$ cat src/rtl/fht_pkg.sv
// Shared FHT definitions: frame-loader state encoding and a width-generic bit-reversal helper.
package fht_pkg;

    typedef enum logic [2:0] {
        IDLE    = 3'd0,
        FILL    = 3'd1,
        FLUSH   = 3'd2,
        KICK    = 3'd3,
        WAIT_LO = 3'd4,
        WAIT_HI = 3'd5,
        DONE    = 3'd6
    } loader_state_t;

    // Reverses the low 'width' bits of val; bits at and above 'width' come back as zero.
    function automatic logic [31:0] bitrev(input logic [31:0] val, input int width);
        logic [31:0] r;
        r = 32'd0;
        for (int i = 0; i < 32; i++) begin
            if (i < width) begin
                r[i] = val[width - 1 - i];
            end else begin
                r[i] = 1'b0;
            end
        end
        return r;
    endfunction

endpackage

$ cat src/rtl/fht_bitrev_addr.sv
// Maps a linear sample index to a bank strobe and in-bank address, natural or bit-reversed.
// Purely combinational so the readout/unscramble path can share it.
module fht_bitrev_addr
    import fht_pkg::*;
#(
    parameter int A_BIT   = 8,
    parameter int NB_LOG2 = 2
) (
    input  logic [A_BIT+NB_LOG2-1:0] k,
    input  logic                     mode,
    output logic [(1<<NB_LOG2)-1:0]  bank_we,
    output logic [A_BIT-1:0]         addr
);

    localparam int NB  = 1 << NB_LOG2;
    localparam int IDX = A_BIT + NB_LOG2;

    logic [IDX-1:0] j;

    // Low index bits pick the bank, high bits the word within it.
    always_comb begin
        if (mode) begin
            j = IDX'(bitrev(32'(k), IDX));
        end else begin
            j = k;
        end
        bank_we = {{(NB-1){1'b0}}, 1'b1} << j[NB_LOG2-1:0];
        addr    = j[IDX-1:NB_LOG2];
    end

endmodule

$ cat src/rtl/fht_bank_loader.sv
// Frame loader: scatters one N-point sample stream across NB banks, then optionally
// launches fht_top and waits for its ready handshake before reporting done.
module fht_bank_loader
    import fht_pkg::*;
#(
    parameter int D_BIT      = 16,
    parameter int A_BIT      = 8,
    parameter int NB_LOG2    = 2,
    parameter int AUTO_START = 1
) (
    input  logic                    iCLK,
    input  logic                    iRESET,
    input  logic                    iLOAD,
    input  logic                    iBITREV,
    input  logic [D_BIT-1:0]        iDATA,
    input  logic                    iVALID,
    output logic                    oREADY,
    output logic [(1<<NB_LOG2)-1:0] oWE,
    output logic [A_BIT-1:0]        oADDR_WR,
    output logic [D_BIT-1:0]        oDATA,
    output logic                    oSTART,
    input  logic                    iFHT_RDY,
    output logic                    oBUSY,
    output logic                    oDONE,
    output logic                    oERR
);

    localparam int NB  = 1 << NB_LOG2;
    localparam int IDX = A_BIT + NB_LOG2;
    localparam logic [IDX-1:0] K_LAST = '1;

    loader_state_t  state_r;
    logic [IDX-1:0] k_r;
    logic           mode_r;
    logic           ready_r;
    logic           busy_r;
    logic           start_r;
    logic           done_r;
    logic           err_r;
    logic [NB-1:0]  we_r;
    logic [A_BIT-1:0] addr_r;
    logic [D_BIT-1:0] data_r;

    logic [NB-1:0]    map_we_s;
    logic [A_BIT-1:0] map_addr_s;

    fht_bitrev_addr #(
        .A_BIT   (A_BIT),
        .NB_LOG2 (NB_LOG2)
    ) u_map (
        .k       (k_r),
        .mode    (mode_r),
        .bank_we (map_we_s),
        .addr    (map_addr_s)
    );

    // Sequencer, sample counter and the single output register stage.
    // ready/busy are set alongside each state transition so they track the state register exactly.
    always_ff @(posedge iCLK or posedge iRESET) begin
        if (iRESET) begin
            state_r <= IDLE;
            k_r     <= '0;
            mode_r  <= 1'b0;
            ready_r <= 1'b0;
            busy_r  <= 1'b0;
            start_r <= 1'b0;
            done_r  <= 1'b0;
            err_r   <= 1'b0;
            we_r    <= '0;
            addr_r  <= '0;
            data_r  <= '0;
        end else begin
            we_r    <= '0;
            start_r <= 1'b0;
            done_r  <= 1'b0;
            err_r   <= iLOAD && (state_r != IDLE);
            case (state_r)
                IDLE: begin
                    if (iLOAD) begin
                        mode_r  <= iBITREV;
                        k_r     <= '0;
                        state_r <= FILL;
                        ready_r <= 1'b1;
                        busy_r  <= 1'b1;
                    end
                end
                FILL: begin
                    if (iVALID) begin
                        we_r   <= map_we_s;
                        addr_r <= map_addr_s;
                        data_r <= iDATA;
                        if (k_r == K_LAST) begin
                            state_r <= FLUSH;
                            ready_r <= 1'b0;
                        end else begin
                            k_r <= k_r + IDX'(1);
                        end
                    end
                end
                FLUSH: begin
                    if (AUTO_START != 0) begin
                        state_r <= KICK;
                        start_r <= 1'b1;
                    end else begin
                        state_r <= DONE;
                        done_r  <= 1'b1;
                    end
                end
                KICK: begin
                    state_r <= WAIT_LO;
                end
                // A ready left high from the previous transform must not end the wait.
                WAIT_LO: begin
                    if (!iFHT_RDY) begin
                        state_r <= WAIT_HI;
                    end
                end
                WAIT_HI: begin
                    if (iFHT_RDY) begin
                        state_r <= DONE;
                        done_r  <= 1'b1;
                    end
                end
                DONE: begin
                    state_r <= IDLE;
                    busy_r  <= 1'b0;
                end
                default: begin
                    state_r <= IDLE;
                    ready_r <= 1'b0;
                    busy_r  <= 1'b0;
                end
            endcase
        end
    end

    assign oREADY   = ready_r;
    assign oBUSY    = busy_r;
    assign oSTART   = start_r;
    assign oDONE    = done_r;
    assign oERR     = err_r;
    assign oWE      = we_r;
    assign oADDR_WR = addr_r;
    assign oDATA    = data_r;

endmodule

$ cat config.mk
export PLATFORM = ihp-sg13g2
export DESIGN_NAME = fht_bank_loader
export DESIGN_NICKNAME = d
export VERILOG_FILES = /design/src/rtl/fht_pkg.sv /design/src/rtl/fht_bitrev_addr.sv /design/src/rtl/fht_bank_loader.sv
export SDC_FILE = /design/constraint.sdc
export NUM_CORES = 1
export LEC_CHECK = 0
export ABC_AREA = 1
export BUFFER_PORTS_ARGS = -buffer_cell sg13g2_buf_2
export CAP_MARGIN = 20
export CELL_PAD_IN_SITES_DETAIL_PLACEMENT = 1
export CELL_PAD_IN_SITES_GLOBAL_PLACEMENT = 1
export CORE_MARGIN = 25
export CORE_UTILIZATION = 43
export DETAILED_ROUTE_END_ITERATION = 8
export PLACE_DENSITY = 0.88
export SETUP_SLACK_MARGIN = 0.1
export SLEW_MARGIN = 10
export SYNTH_ARGS = -nofsm -noshare
export SYNTH_HDL_FRONTEND = slang
export SYNTH_SLANG_ARGS = --single-unit
$ cat constraint.sdc
create_clock -name iCLK -period 1.6 [get_ports iCLK]
set_clock_uncertainty 0.15 [all_clocks]
set_input_delay 0.32 -clock iCLK [delete_from_list [all_inputs] [get_ports iCLK]]
set_output_delay 0.32 -clock iCLK [all_outputs]
set_load 0.1 [all_outputs]
* After elaboration in Yosys (flattened, before gate mapping)
Cells that the tools add are included.
Word-level totals: output and inout bits 33, input bits 22, flip-flop bits (word level) 47
Cells by class: shifts and indexed selects 1, equal/unequal tests 13, reductions and logical operators 12, multiplexer cells 21, bitwise operators 2, $add $sub $neg 1
Operator list (number):
- $mux 10 | 4
- $pmux 10 s2 | 1
- $pmux 3 s6 | 1
- $mux 3 | 5
- $ne 2x2->1 const B | 6
- $add 10x1->10 const B | 1
- $eq 10x10->1 const B | 1
- $reduce_or 5->1 | 2
- $eq 3x3->1 const B | 3
- $mux 4 | 2
- $reduce_and 4->1 | 2
- $eq 3x2->1 const B | 2
- $mux 1 | 6
- $reduce_and 2->1 | 3
- $reduce_and 5->1 | 1
- $shl 1x2->4 const A | 1
- $eq 3x1->1 const B | 1
- $logic_not 3->1 | 1
- $pmux 1 s3 | 1
- $reduce_bool 3->1 | 1
- $not 1->1 | 2
- $pmux 1 s2 | 1
- $reduce_bool 2->1 | 1
- $logic_and 1x1->1 | 1

* Depth between registers and ports, before layout
Gate-level depths: netlist of the first run.
word-level depth 4, gate-level depth with buffers 11, depth with buffers taken out 10

* Cells and area by module
Synthesis of the first run repeated with hierarchy kept, for this count alone.
Second synthesis, totals: cells, all modules 235, area total of the unflattened synthesis 4087.8 µm²
Modules (own cells, without submodules):
- fht_bank_loader | cells an instance 193, times used 1, area an instance 3730.4 µm²
- fht_bitrev_addr | cells an instance 42, times used 1, area an instance 357.4 µm²

* Worst setup path before layout of the first run
OpenSTA, ideal clock, no wires.
path type register -> register, start reg k_r[0], end reg k_r[9], library setup time 119 ps, stages on the path, launching flop included 12, buffers on the path 1, arrival time 1092 ps, setup slack 238 ps, cells stage by stage dfrbpq_1 -> nand2_2 -> nor3_2 -> nand3_1 -> nor2b_2 -> nand3_1 -> nand2_2 -> nand3_1 -> buf_4 -> nand2_2 -> nand2_1 -> nand2_1
On the way: cells in the longest elaborated chain, start to end 4
RTL lines:
- start: declaration | line fht_bank_loader.sv:33 | logic [IDX-1:0] k_r;
- start signal: assignment | line fht_bank_loader.sv:96 | k_r <= k_r + IDX'(1);
- $add 10x1->10 | line fht_bank_loader.sv:96
- $mux 10 | line fht_bank_loader.sv:92 | if (k_r == K_LAST) begin
- $mux 10 | line fht_bank_loader.sv:88 | if (iVALID) begin
- $pmux 10 s2 | line fht_bank_loader.sv:77 | case (state_r)
Parallel ways exist; a longest one is shown, timed or not. The select of a mux whose other input is x is not followed. A chain may end at the register's enable or synchronous reset.

* Worst setup path after layout of the first run
start reg k_r[0], end reg k_r[1]
The elaborated chain is that of the path after synthesis.

==> flow_summary.json, run 1 <==
{
  "gr-usage-metal4_pct": 0.299,
  "worst_slack_ns": -0.00439,
  "design_area_um2": 4950,
  "viasPerCell": 5.73,
  "ioPinCount": 55,
  "gr-usage-metal3_pct": 6.64,
  "fp-row-count": 25,
  "synth_nets": 243,
  "wl_metal2_um": 5780,
  "die_y_um": 146,
  "hold_ws_ns": 0.131,
  "dpl_worst_slack_ns": 0.0413,
  "htree_levels": 3,
  "grt_busiest_layer": "Metal2",
  "min_path_cells": 3,
  "grt_max_degree": 9,
  "layout_commonest_cell": "buf_2",
  "layout.cells.non_filler": 326,
  "worst_pin_slew_ns": 0.230,
  "fp.dieW_um": 146,
  "finalCriticalPeriod_ns": 1.60,
  "num_antenna_cells": 0,
  "p_leak_nw": 245,
  "finalMaxSlewViolations": 0,
  "cts_buffer_depth": 2,
  "wl_metal4_um": 129,
  "clk_pin_slew_ns": 0.05,
  "relSlewSlack_pct": 90.8,
  "ys.warnings.count": 1,
  "ant_nets": 0,
  "hp-class": "input port to flop",
  "place_area_um2": 4600,
  "synth-xor-area-share_pct": 0,
  "grt_pass1_vias": 1867,
  "hold_end": "oDONE$_DFF_PP0_",
  "min-delay-start": "iFHT_RDY",
  "fillers": 618,
  "grt-ovfl-total": 0,
  "synth_top_flop_cell": "dfrbpq_1",
  "reg2regPathDepth": 11,
  "drv_fanout": 0,
  "gp_congestion": 0.514,
  "vias": 1867,
  "cts_sinks": 47,
  "yosys.area_share.simple_pct": 20.7,
  "layout.nets": 349,
  "syn-cell-area_um2": 3970,
  "yosysSeqAreaShare_pct": 58.0,
  "area_growth_pct": 24.8,
  "cp_max_fo": 5,
  "min_period_over_period_pct": 100,
  "avgSynthCellArea_um2": 18.0,
  "dp_cells": 295,
  "antenna_found_initial": 0,
  "crit_arrival_ns": 1.55,
  "synthCells": 221,
  "cts-root-buf": "buf_4",
  "end_kind": "flop",
  "layout-drive-gt1-share_pct": 27.6,
  "wl_per_cell_um": 27.7,
  "cap_violations": 0,
  "rsz0062_at_grt": "true",
  "violations": "setup timing",
  "drt-total-wl_um": 9020,
  "vdd_drop_max_mv": 5.68,
  "cts_buffers": 9,
  "hold_viol": 0,
  "reg2reg_from": "k_r[0]$_DFFE_PP0P_",
  "initial_core_util_pct": 44.0,
  "clock_latency_ns": 0.22,
  "final_cell_mix": "buf_2 (61), dfrbpq_1 (43), nand2_1 (39)",
  "synth.area.mux_share_pct": 11.0,
  "synth_compound_area_share_pct": 4.02,
  "dp_hpwl_um": 6480,
  "r2r_end": "k_r[1]$_DFFE_PP0P_",
  "synthDistinctLibCells": 20,
  "r2r_slack_ns": -0.004,
  "outcome": "finished, violations left",
  "cp.required_ns": 1.55,
  "crit_type": "flop to flop",
  "grt_pass1_wl_um": 12700,
  "fmax_mhz": 623,
  "port_buffers": 54,
  "drcViolationCount": 0,
  "n_tap_cell": 0,
  "synth_comb_area_leader": "simple AND/OR/NAND/NOR gates",
  "critPathLaunchType": "flop",
  "synth-seq-cells": 47,
  "dr_wl_metal3_um": 3110,
  "dieArea_um2": 21300,
  "drt_iter0_drc": 116,
  "setup_viol_count_final": 2,
  "core_area_um2": 9030,
  "use_metal2_pct": 15.5,
  "firstDrtPassIters": 4,
  "grtUsageTotal_pct": 5.32,
  "fin_util_pct": 54.9,
  "p_per_area_nw_per_um2": 995,
  "cts_tree": "built"
}
## cells by family (layout without fill, tap and decap cells)
family | Yosys count | after routing
mux | 24 | 24
buf+inv | 33 | 138
flops | 47 | 47
simple gates | 101 | 101
compound gates | 16 | 16
## power breakdown
part | internal (W) | switching (W)
clock | 0.000208 | 0.000236
sequential | 0.00208 | 0.000141
combinational | 0.000663 | 0.00160
## registers in the layout (all words and copies together) (netlist names), 3 cells and up
signal	count
oWE	4
oADDR_WR	8
oDATA	16
k_r	10
state_r	3
## Yosys cell counts, types with 2 or more instances
| master | n | share of area [%] |
|---|---|---|
| a22oi_1 | 2 | 0.55 |
| nand3_1 | 15 | 3.4 |
| dfrbpq_1 | 47 | 58 |
| nand2_2 | 3 | 0.82 |
| nor2_1 | 25 | 4.6 |
| buf_1 | 3 | 0.55 |
| nor3_1 | 13 | 3.0 |
| inv_1 | 24 | 3.3 |
| a21o_1 | 3 | 0.96 |
| nand4_1 | 2 | 0.55 |
| mux2_1 | 24 | 11 |
| o21ai_1 | 8 | 1.8 |
| buf_8 | 2 | 1.2 |
| a21oi_1 | 3 | 0.69 |
| nand2_1 | 40 | 7.3 |
| buf_4 | 3 | 1.1 |
## cell type report
type | count | area (µm²) | share of cell area [%]
Clock buffer | 9 | 131 | 2.64
Clock inverter | 1 | 5.44 | 0.110
Inverter | 25 | 138 | 2.78
Multi-Input combinational cell | 141 | 1430 | 28.9
Sequential cell | 47 | 2310 | 46.6
Timing Repair Buffer | 103 | 938 | 18.9
## worst max-delay path by stage
stage	start	to	slack, ns	cells after the start
final	k_r[0]$_DFFE_PP0P_	k_r[1]$_DFFE_PP0P_	-0.004	11
after global routing	k_r[1]$_DFFE_PP0P_	k_r[2]$_DFFE_PP0P_	-0.09	11
after CTS	k_r[3]$_DFFE_PP0P_	k_r[0]$_DFFE_PP0P_	0.1	11
after detailed placement	k_r[1]$_DFFE_PP0P_	k_r[0]$_DFFE_PP0P_	0.04	11
after global placement	k_r[1]$_DFFE_PP0P_	k_r[3]$_DFFE_PP0P_	0.11	11
after floorplan	iRESET	k_r[0]$_DFFE_PP0P_	0.10	1
## what timing repair did
action                                  CTS  global route
hold buffers                              0             0
cloned                                    0             0
pin swaps                                 0            13
setup buffers                             4            17
resized for setup                         2            11
endpoints found under the setup margin   12            35
## layer usage
| metal | up-vias | part of all wire (%) |
|---|---|---|
| Metal1 | 970 | - |
| Metal2 | 885 | 64 |
| Metal3 | 12 | 34 |
| Metal4 | 0 | 1.4 |
| Metal5 | - | 0 |
## critical path: stages, from the launching register on
cell and delay [ns]:
dfrbpq_2 0.20, nand2_2 0.08, nor3_2 0.12, nand3_1 0.17, nor2b_2 0.11, nand3_1 0.13
nand2_2 0.06, nand3_1 0.12, buf_2 0.13, buf_8 0.08, nand3_1 0.04, nand2_1 0.09
## through the flow
stage / setup TNS [ns] / power, W
after global placement: 0 / 0.00426
after detailed placement: 0 / 0.00432
after CTS: 0 / 0.00481
final: -0.00462 / 0.00493
after global routing: -0.721 / 0.00514
after floorplan: 0 / 0.00385
(Power assumes the default switching activity.)
==> run 2: changes to the inputs <==
--- a/config.mk
+++ b/config.mk
@@ -11,9 +11,10 @@
 export CELL_PAD_IN_SITES_DETAIL_PLACEMENT = 1
 export CELL_PAD_IN_SITES_GLOBAL_PLACEMENT = 1
 export CORE_MARGIN = 25
-export CORE_UTILIZATION = 43
+export CORE_UTILIZATION = 44
+export CTS_BUF_LIST = sg13g2_buf_4 sg13g2_buf_8
 export DETAILED_ROUTE_END_ITERATION = 8
-export PLACE_DENSITY = 0.88
+export PLACE_DENSITY = 0.9
 export SETUP_SLACK_MARGIN = 0.1
 export SLEW_MARGIN = 10
 export SYNTH_ARGS = -nofsm -noshare
==> flow_summary.json, run 2 (synthesis gave the netlist of run 1 again) <==
{
  "outcome": "finished, violations left",
  "violations": "setup timing",
  "wl_metal4_um": 268,
  "p_per_area_nw_per_um2": 1010,
  "cap_violations": 0,
  "crit_arrival_ns": 1.57,
  "fmax_mhz": 625,
  "vias": 1927,
  "crit_family": "simple AND/OR/NAND/NOR gates",
  "grt_pass1_vias": 1913,
  "critPathLaunchType": "flop",
  "min_period_over_period_pct": 100,
  "hold_viol": 0,
  "fp-row-count": 24,
  "p_leak_nw": 212,
  "hp-class": "input port to flop",
  "ant_nets": 0,
  "final_cell_mix": "buf_2 (64), dfrbpq_1 (42), buf_1 (36)",
  "p_sw_w": 0.00207,
  "path_cells": "nand2_2, nor3_2, nand3_1, nor2b_2, nand3_1, nand2_2, nand3_1, nand2_2, buf_2, nand2_1, nand2_1",
  "grt-ovfl-total": 0,
  "clock_latency_ns": 0.24,
  "antenna_found_initial": 0,
  "cts_sinks": 47,
  "drcViolationCount": 0,
  "hold_ws_ns": 0.109,
  "vdd_drop_max_mv": 7.45,
  "cp.required_ns": 1.57,
  "core_area_um2": 8530,
  "end_kind": "flop",
  "cts_buffer_depth": 2,
  "wl_metal2_um": 6260,
  "cts-root-buf": "buf_4",
  "critPathMaxStageDelay_ns": 0.20,
  "fp.dieW_um": 145,
  "power_frac_clock_pct": 9.2,
  "drv_fanout": 0,
  "grt_max_degree": 9,
  "finalCriticalPeriod_ns": 1.60,
  "setup_viol_count_final": 1,
  "viasPerCell": 5.86,
  "dp_hpwl_um": 6710,
  "cts_buffers": 9,
  "drt-total-wl_um": 9980,
  "switching_share_pct": 40.8,
  "p_seq_share_pct": 43.9,
  "rsz0062_at_grt": "true",
  "wl_per_cell_um": 30.3,
  "combPwrFrac_pct": 46.9,
  "relSlewSlack_pct": 88.8,
  "ioPinCount": 55,
  "design_area_um2": 5020,
  "internal_power_w": 0.00301,
  "layout.nets": 352,
  "die_y_um": 145,
  "finalMaxSlewViolations": 0,
  "cts_hold_buffers": 0,
  "drt_iter0_drc": 154,
  "gp_congestion": 0.481,
  "slowest_stage": "dfrbpq_2",
  "firstDrtPassIters": 4,
  "grt_pass1_wl_um": 14200,
  "cp_max_fo": 4,
  "largest_reg_flops": 16,
  "crit_buf_inv": 1,
  "initial_core_util_pct": 46.5,
  "layout-drive-gt1-share_pct": 32.5,
  "fillers": 572,
  "place_area_um2": 4590,
  "dr_wl_metal3_um": 3460,
  "worst_slack_ns": -0.000362,
  "n_tap_cell": 0,
  "num_antenna_cells": 0,
  "layout_commonest_cell": "buf_2",
  "dieArea_um2": 21000,
  "cts_tree": "built",
  "clk_pin_slew_ns": 0.05,
  "area_growth_pct": 26.5,
  "htree_levels": 3,
  "crit_type": "flop to flop",
  "worst_pin_slew_ns": 0.280,
  "port_buffers": 54,
  "grtUsageTotal_pct": 6.18
}
-- run 2: per-layer routing --
metal | vias to the layer above | part of all wire, % | GRT usage (%)
Metal1 | 975 | - | -
Metal2 | 905 | 63 | 18.5
Metal3 | 47 | 35 | 7.53
Metal4 | 0 | 2.7 | 0
Metal5 | - | 0 | 0
-- run 2: timing repair --
item	4_1_cts	5_1_grt
pin swaps	2	6
endpoints found under the setup margin	30	39
setup buffers	15	11
resized for setup	3	25
-- run 2: stage by stage --
stage	util [%]	TNS, ns	worst slack [ns]	cells	power (W)
2_1_floorplan	-	0	0.101	221	0.00385
3_3_place_gp	53.8	0	0.156	293	0.00431
3_5_place_dp	53.8	0	0.0198	293	0.00438
4_1_cts	56.9	0	0.105	318	0.00494
5_1_grt	58.8	-0.762	-0.0909	329	0.00529
6_report	58.8	-0.000362	-0.000362	329	0.00508
-- run 2: worst min-delay path: cells and delay by family --
kind / cells / cell delay (ns)
and+or+nand+nor: 1 / 0.04
buffers and inverters: 2 / 0.11
-- run 2: final timing paths --
| check | start | to | slack [ns] | cells past startpoint |
|---|---|---|---|---|
| hold / removal | iLOAD | oERR$_DFF_PP0_ | 0.11 | 3 |
| max in group asynchronous | iRESET | oDATA[3]$_DFFE_PP0P_ | 0.64 | 4 |
| hold reg to reg | oADDR_WR[2]$_DFFE_PP0P_ | oADDR_WR[2]$_DFFE_PP0P_ | 0.16 | 2 |
| setup / recovery | k_r[1]$_DFFE_PP0P_ | k_r[9]$_DFFE_PP0P_ | -0.0004 | 11 |
| setup reg to reg | k_r[1]$_DFFE_PP0P_ | k_r[9]$_DFFE_PP0P_ | -0.0004 | 11 |
| min in group asynchronous | iRESET | k_r[8]$_DFFE_PP0P_ | 0.29 | 2 |
-- run 2: layout make-up --
type | instances | area (µm²) | share of cell area, %
clock buffer | 9 | 131 | 2.60
clock inverter | 1 | 5.44 | 0.108
inverter | 25 | 138 | 2.75
multi-input combinational | 141 | 1480 | 29.4
sequential | 47 | 2310 | 46.1
timing repair buffer | 106 | 956 | 19.1
-- run 2: power groups by stage --
stage               Combinational (W)  Clock [W]  Sequential [W]
global route                  0.00250   0.000529         0.00226
floorplan                    0.000657          0         0.00319
finish                        0.00238   0.000465         0.00223
CTS                           0.00224   0.000472         0.00224
detailed placement            0.00213          0         0.00225
global placement              0.00208          0         0.00223
==> run 3: changes to the inputs <==
--- a/config.mk
+++ b/config.mk
@@ -14,7 +14,7 @@
 export CORE_UTILIZATION = 44
 export CTS_BUF_LIST = sg13g2_buf_4 sg13g2_buf_8
 export DETAILED_ROUTE_END_ITERATION = 8
-export PLACE_DENSITY = 0.9
+export PLACE_DENSITY_LB_ADDON = 0.1
 export SETUP_SLACK_MARGIN = 0.1
 export SLEW_MARGIN = 10
 export SYNTH_ARGS = -nofsm -noshare
==> flow_summary.json, run 3 (synthesis gave the netlist of run 1 again) <==
{
  "ioPinCount": 55,
  "path_cells": "nand2_2, nor3_2, nand3_1, nor2b_2, nand3_1, nand2_2, nand3_1, nand2_2, buf_8, nand2_1, nand2_1",
  "setup_viol_count_final": 0,
  "port_buffers": 54,
  "drv_fanout": 0,
  "gp_congestion": 0.565,
  "p_per_area_nw_per_um2": 995,
  "fp.dieW_um": 145,
  "cap_violations": 0,
  "ant_nets": 0,
  "cts_sinks": 47,
  "fp-row-count": 24,
  "dr_wl_metal3_um": 3510,
  "power_frac_clock_pct": 9.6,
  "wl_metal2_um": 4540,
  "combPwrFrac_pct": 44.2,
  "fmax_mhz": 663,
  "p_leak_nw": 226,
  "slowest_stage": "dfrbpq_2",
  "cts_buffer_depth": 2,
  "finalMaxSlewViolations": 0,
  "hp-class": "input port to flop",
  "grt_max_degree": 9,
  "min_period_over_period_pct": 94.2,
  "outcome": "finished clean",
  "crit_family": "simple AND/OR/NAND/NOR gates",
  "p_sw_w": 0.00194,
  "tns_ns": 0,
  "largest_reg_flops": 16,
  "cp.required_ns": 1.57,
  "grt-ovfl-total": 0,
  "core_area_um2": 8530,
  "dp_hpwl_um": 6290,
  "fin_util_pct": 56.7,
  "end_kind": "flop",
  "vias": 1777,
  "die_y_um": 145,
  "drcViolationCount": 0,
  "switching_share_pct": 40.2,
  "grt_pass1_wl_um": 12200,
  "crit_buf_inv": 1,
  "viasPerCell": 5.64,
  "layout_commonest_cell": "buf_2",
  "critPathLaunchType": "flop",
  "dieArea_um2": 21000,
  "multi_input_area_um2": 1430,
  "cts_buffers": 9,
  "wl_metal4_um": 108,
  "cts-root-buf": "buf_4",
  "cp_max_fo": 8,
  "worst_pin_slew_ns": 0.278,
  "rsz0062_at_grt": "true",
  "drt_iter0_drc": 131,
  "firstDrtPassIters": 4,
  "seq_area_um2": 2310,
  "hold_viol": 0,
  "crit_type": "flop to flop",
  "layout.nets": 338,
  "vdd_drop_max_mv": 5.16,
  "grt_pass1_vias": 1868,
  "grtUsageTotal_pct": 5.20,
  "htree_levels": 3,
  "critPathMaxStageDelay_ns": 0.21,
  "n_tap_cell": 0,
  "area_growth_pct": 22.0,
  "internal_power_w": 0.00288,
  "clock_latency_ns": 0.23,
  "final_cell_mix": "buf_2 (56), dfrbpq_1 (42), nand2_1 (37)",
  "num_antenna_cells": 0,
  "clk_pin_slew_ns": 0.05,
  "finalCriticalPeriod_ns": 1.51,
  "p_seq_share_pct": 46.1,
  "fillers": 569,
  "hold_ws_ns": 0.110,
  "relSlewSlack_pct": 88.9,
  "cts_hold_buffers": 0,
  "layout-drive-gt1-share_pct": 27.6,
  "crit_arrival_ns": 1.47,
  "cts_tree": "built",
  "initial_core_util_pct": 46.5,
  "wl_per_cell_um": 25.9,
  "drt-total-wl_um": 8160,
  "antenna_found_initial": 0
}
## run 3: final timing paths
path	start	end	slack [ns]	depth (start not counted)
setup / recovery	k_r[1]$_DFFE_PP0P_	k_r[1]$_DFFE_PP0P_	0.09	11
hold / removal	iLOAD	oERR$_DFF_PP0_	0.11	3
setup reg to reg	k_r[1]$_DFFE_PP0P_	k_r[1]$_DFFE_PP0P_	0.09	11
hold reg to reg	oREADY$_DFFE_PP0P_	oREADY$_DFFE_PP0P_	0.15	2
max in group asynchronous	iRESET	oADDR_WR[4]$_DFFE_PP0P_	0.68	4
min in group asynchronous	iRESET	oADDR_WR[2]$_DFFE_PP0P_	0.34	3
## run 3: per-layer routing
metal / GRT usage (%) / share of wire (%)
Metal3: 8.09 / 43
Metal4: 0 / 1.3
Metal5: 0 / 0
Metal2: 13.3 / 56
## run 3: power groups by stage
stage                     sequential [W]  clock, W  combinational, W
after floorplan                  0.00319         0          0.000657
after global placement           0.00223         0           0.00206
after detailed placement         0.00224         0           0.00207
after CTS                        0.00222  0.000478           0.00210
after global routing             0.00225  0.000528           0.00226
final                            0.00222  0.000465           0.00213
## run 3: layout make-up
class | count | share of cell area, %
Clock buffer | 9 | 2.70
Clock inverter | 1 | 0.112
Inverter | 25 | 2.85
Multi-Input combinational cell | 141 | 29.6
Sequential cell | 47 | 47.8
Timing Repair Buffer | 92 | 17.0
## run 3: timing repair
item / CTS / global route
resized for setup: 5 / 10
endpoints found under the setup margin: 33 / 36
cloned: 0 / 0
setup buffers: 3 / 11
pin swaps: 1 / 3
## run 3: per-stage QoR
stage	total power, W	cells	setup slack (ns)	area, µm²
global placement	0.00429	291	0.101	4550
floorplan	0.00385	221	0.101	3970
detailed placement	0.00431	291	0.0303	4550
CTS	0.00480	304	0.0990	4730
finish	0.00482	315	0.0920	4840
global route	0.00504	315	0.00275	4840
## run 3: worst reg2reg max path, delay by kind of cell (launching register included)
kind                   cells  stage delay [ns]
buffers and inverters      1             0.10
DFF                        1             0.21
and+or+nand+nor           10             0.94
